===== src/rtl/full_adder_if.sv =====
// Operand/result bundle for the registered full adder: operands with their
// valid strobe in one direction, registered results with their valid strobe back.
interface full_adder_if #(
    parameter int WIDTH = 1
);
    logic [WIDTH-1:0] i1;
    logic [WIDTH-1:0] i2;
    logic             cin;
    logic             in_valid;
    logic [WIDTH-1:0] sum;
    logic             cout;
    logic             ovf;
    logic             out_valid;

    modport master (
        output i1, i2, cin, in_valid,
        input  sum, cout, ovf, out_valid
    );

    modport slave (
        input  i1, i2, cin, in_valid,
        output sum, cout, ovf, out_valid
    );
endinterface


===== src/rtl/full_adder.sv =====
// Registered ripple-carry adder: {cout, sum} = i1 + i2 + cin with a signed
// overflow flag, one clock of latency and a valid strobe travelling alongside.
module full_adder #(
    parameter int WIDTH = 1
) (
    input  logic         clk,
    input  logic         rst_n,
    full_adder_if.slave  bus
);

    // Carry chain of 1-bit full-adder cells; c[0] is the carry-in.
    function automatic logic [WIDTH:0] ripple_carries(
        input logic [WIDTH-1:0] a,
        input logic [WIDTH-1:0] b,
        input logic             c0
    );
        logic [WIDTH:0] c;
        c[0] = c0;
        for (int k = 0; k < WIDTH; k++) begin
            c[k+1] = (a[k] & b[k]) | (a[k] & c[k]) | (b[k] & c[k]);
        end
        return c;
    endfunction

    logic [WIDTH:0]   carry_p0;
    logic [WIDTH-1:0] sum_p0;
    logic             ovf_p0;

    always_comb begin
        carry_p0 = ripple_carries(bus.i1, bus.i2, bus.cin);
        sum_p0   = bus.i1 ^ bus.i2 ^ carry_p0[WIDTH-1:0];
        ovf_p0   = carry_p0[WIDTH] ^ carry_p0[WIDTH-1];
    end

    // ---- stage p0 -> p1: output registers ----
    logic [WIDTH-1:0] sum_p1;
    logic             cout_p1;
    logic             ovf_p1;
    logic             vld_p1;

    // Result registers load only on an accepted input, so idle operands never disturb them.
    always_ff @(posedge clk) begin
        if (!rst_n) begin
            sum_p1  <= '0;
            cout_p1 <= 1'b0;
            ovf_p1  <= 1'b0;
            vld_p1  <= 1'b0;
        end else begin
            vld_p1 <= bus.in_valid;
            if (bus.in_valid) begin
                sum_p1  <= sum_p0;
                cout_p1 <= carry_p0[WIDTH];
                ovf_p1  <= ovf_p0;
            end
        end
    end

    assign bus.sum       = sum_p1;
    assign bus.cout      = cout_p1;
    assign bus.ovf       = ovf_p1;
    assign bus.out_valid = vld_p1;

endmodule


===== src/flat_wrapper.sv =====
// flat-port wrapper written by rule: the top's interface ports become plain ports
module full_adder_flat 
#(
    parameter int WIDTH = 1
)
  (clk, rst_n, bus_i1, bus_i2, bus_cin, bus_in_valid, bus_sum, bus_cout, bus_ovf, bus_out_valid);
  full_adder_if #(.WIDTH(WIDTH)) bus_i ();
  input  logic clk;
  input  logic rst_n;
  input wire logic [$bits(bus_i.i1)-1:0] bus_i1;
  input wire logic [$bits(bus_i.i2)-1:0] bus_i2;
  input wire logic [$bits(bus_i.cin)-1:0] bus_cin;
  input wire logic [$bits(bus_i.in_valid)-1:0] bus_in_valid;
  output wire logic [$bits(bus_i.sum)-1:0] bus_sum;
  output wire logic [$bits(bus_i.cout)-1:0] bus_cout;
  output wire logic [$bits(bus_i.ovf)-1:0] bus_ovf;
  output wire logic [$bits(bus_i.out_valid)-1:0] bus_out_valid;
  assign bus_i.i1 = bus_i1;
  assign bus_i.i2 = bus_i2;
  assign bus_i.cin = bus_cin;
  assign bus_i.in_valid = bus_in_valid;
  assign bus_sum = bus_i.sum;
  assign bus_cout = bus_i.cout;
  assign bus_ovf = bus_i.ovf;
  assign bus_out_valid = bus_i.out_valid;
  full_adder #(.WIDTH(WIDTH)) u_core (.clk(clk), .rst_n(rst_n), .bus(bus_i));
endmodule

===== config.mk =====
export PLATFORM = ihp-sg13g2
export DESIGN_NAME = full_adder_flat
export DESIGN_NICKNAME = d
export VERILOG_FILES = /design/src/rtl/full_adder_if.sv /design/src/rtl/full_adder.sv /design/src/flat_wrapper.sv
export SDC_FILE = /design/constraint.sdc
export NUM_CORES = 1
export LEC_CHECK = 0
export BUFFER_PORTS_ARGS = -buffer_cell sg13g2_buf_1
export CAP_MARGIN = 0
export CELL_PAD_IN_SITES_DETAIL_PLACEMENT = 1
export CELL_PAD_IN_SITES_GLOBAL_PLACEMENT = 2
export CORE_AREA = 20 20 83 86
export CTS_CLUSTER_SIZE = 6
export DETAILED_ROUTE_END_ITERATION = 8
export DIE_AREA = 0 0 103 106
export PLACE_DENSITY = 0.31
export SETUP_SLACK_MARGIN = 0.2
export SKIP_LAST_GASP = 1
export SYNTH_ARGS = -nofsm -noshare
export SYNTH_HDL_FRONTEND = slang
export SYNTH_SLANG_ARGS = --single-unit

===== constraint.sdc =====
create_clock -name clk -period 0.8 [get_ports clk]
set_input_delay 0.08 -clock clk [delete_from_list [all_inputs] [get_ports clk]]
set_output_delay 0.08 -clock clk [all_outputs]
set_load 0.03 [all_outputs]

==> results.yml <==
sta:
  holdWs_ns: 0.131
  rsz0062_at_grt: "false"
  hold_violations: 0
  slew_headroom_pct: 94.4
  clock_skew_ns: 0
  final_max_slew_viol_count: 0
  fmax_mhz: 1810
  drv_fanout: 0
  fin_crit_ns: 0.553
  fin_setup_tns_ns: 0
  tightest_slew_ns: 0.140
  finalSetupViolCount: 0
  period_share_pct: 69.1
  fin_ws_ns: 0.247
worst_setup_path:
  path_depth: 1
  worstPathCellList: "buf_1"
  r2r_end: "u_core.bus.sum"
  cp_data_arrival_time_ns: 0.47
  r2r-start: "u_core.bus.sum"
  cp_slowest_cell: "dfrbpq_1"
  cp_max_fo: 2
  path_buf_inv: 1
  r2r_setup_slack_ns: 0.37
  cp.required_ns: 0.72
  cp-start-kind: "flip-flop"
  cp_top_family: "flip-flops"
  endpoint_kind: "primary output"
  critPathKind: "flip-flop to primary output"
  critPathMaxStageDelay_ns: 0.18
  reg2reg_depth: 2
synthesis:
  synth_seq_cells: 4
  ys_warn_count: 1
  syn_area_per_cell_um2: 16.5
  netlist_area_um2: 363
  ys_types: 14
  netlist_instances: 22
  ys_seq_area_share_pct: 54.0
global_route:
  grt_usage_pct: 1.26
  overflow: 0
  antenna_found_initial: 0
  grt_max_degree: 7
  grt_pass1_vias: 201
  grt_pass1_wl_um: 1300
final_layout:
  design_area_um2: 484
  drive_above_1_share_pct: 10.5
  n_fill_cell: 305
  multi_input_area_um2: 147
  utilization_pct: 12.8
  diodes: 0
  seq_area_um2: 196
  syn_to_final_growth_pct: 33.5
  fin_nets: 46
place:
  place_ws_ns: 0.161
  place_area_um2: 457
  port_buffers: 9
  place.detailed.hpwl_um: 744
  finalWeightedCongestion: 0.492
clock_tree:
  hold_buffers: 0
  cts_sinks: 4
  ctsResizeCount: 0
  clockBufferDepth: 2
  cts_root_buffer: "buf_2"
  clkTransAtPathRegs_ns: 0.03
  htreeDepth: 1
  cts_tree: "done"
  clk_latency_ns: 0.14
  cts_made_buffers: 3
  postCtsSetupBuffers: 0
die:
  fp.dieH_um: 106
  coreArea_mm2: 0.00377
  core.rowCount: 16
  taps: 0
  initial_utilization_pct: 9.62
  num_io_pins: 10
  die_area_mm2: 0.0109
  die_x_um: 103
routing:
  drtIter0Drc: 4
  post_drt_wl_per_cell_um: 23.1
  ant_nets: 0
  metal4_length_um: 0
  wl_metal3_um: 403
  dr.pass1.iters: 2
  wirelength_um: 876
  via_per_inst: 4.92
  dr_total_vias: 187
  drc_errors: 0
  wl_metal2_um: 472
  top_layer: "Metal3"
worst_hold_path:
  min_path_cells: 3
  hp-start: "bus_in_valid"
  hold_class: "input port to flip-flop"
  hold_end: "u_core.bus.out_valid"
job:
  maxCapViolCount: 0
outcome:
  outcome: "complete, no violations"
power:
  ir_drop_uv: 1630
  power_leakage_nw: 200
  powerDensity_mw_per_mm2: 970
cell families (layout without fill, tap and decap cells):
kind of cell,after synthesis,in the layout,synth area share [%]
other,1,4,2.00
DFF,4,4,54.0
xor gates and xnor gates,1,1,4.00
buffers and inverters,2,15,3.50
AOI/OAI and AO/OA,7,7,18.0
and+or+nand+nor,7,7,18.5
per-layer routing:
metal   global-route usage, %  vias up
Metal5                      0        -
Metal3                   2.04        0
Metal1                      -      109
Metal2                   3.17       78
Metal4                      0        0
cell type report:
| cell class | count | area share (%) |
|---|---|---|
| sequential | 4 | 40.4 |
| multi-input combinational | 15 | 30.3 |
| timing repair buffer | 10 | 15.0 |
| tie | 4 | 5.99 |
| clock buffer | 3 | 5.62 |
| inverter | 2 | 2.62 |
worst max-delay path by stage:
stage	endpoint	slack, ns	start
2_1_floorplan	u_core.bus.sum	0.29	u_core.bus.sum
3_3_place_gp	u_core.bus.sum	0.16	bus_cin
3_5_place_dp	u_core.bus.sum	0.16	bus_cin
4_1_cts	bus_ovf	0.23	u_core.bus.ovf
5_1_grt	bus_ovf	0.21	u_core.bus.ovf
6_report	bus_sum	0.25	u_core.bus.sum
per-stage QoR:
step	cells	total power, W
after global routing	38	0.000488
after detailed placement	35	0.000348
final	38	0.000470
after global placement	35	0.000348
after floorplan	25	0.000321
after CTS	38	0.000475
report_power, final:
| part | switching (W) | internal (W) | total (W) |
|---|---|---|---|
| Clock | 0.0000522 | 0.0000731 | 0.000126 |
| Sequential | 0.00000343 | 0.000286 | 0.000289 |
| Combinational | 0.0000376 | 0.0000175 | 0.0000551 |
synthesized netlist by cell type:
library cell	instances	share of area, %
nand4_1	1	3.0
nand3b_1	1	3.5
tiehi	1	2.0
dfrbpq_1	4	54
nand3_1	1	2.5
a22oi_1	1	3.0
inv_2	1	2.0
o21ai_1	3	7.5
a21oi_1	3	7.5
nor4_1	1	3.0
xnor2_1	1	4.0
nor2_1	2	4.0
nor2b_1	1	2.5
inv_1	1	1.5
flip-flops by register name, indices dropped and copies added (netlist names):
register / cells
u_core.bus.cout: 1
u_core.bus.out_valid: 1
u_core.bus.ovf: 1
u_core.bus.sum: 1
cells in the final DEF (no fill, tap or decap):
cell	n
a21oi_1	3
a22oi_1	1
buf_1	10
buf_2	3
dfrbpq_1	4
inv_1	1
inv_2	1
nand3_1	1
nand3b_1	1
nand4_1	1
nor2_1	2
nor2b_1	1
nor4_1	1
o21ai_1	3
tiehi	4
xnor2_1	1
(Power assumes the default switching activity.)
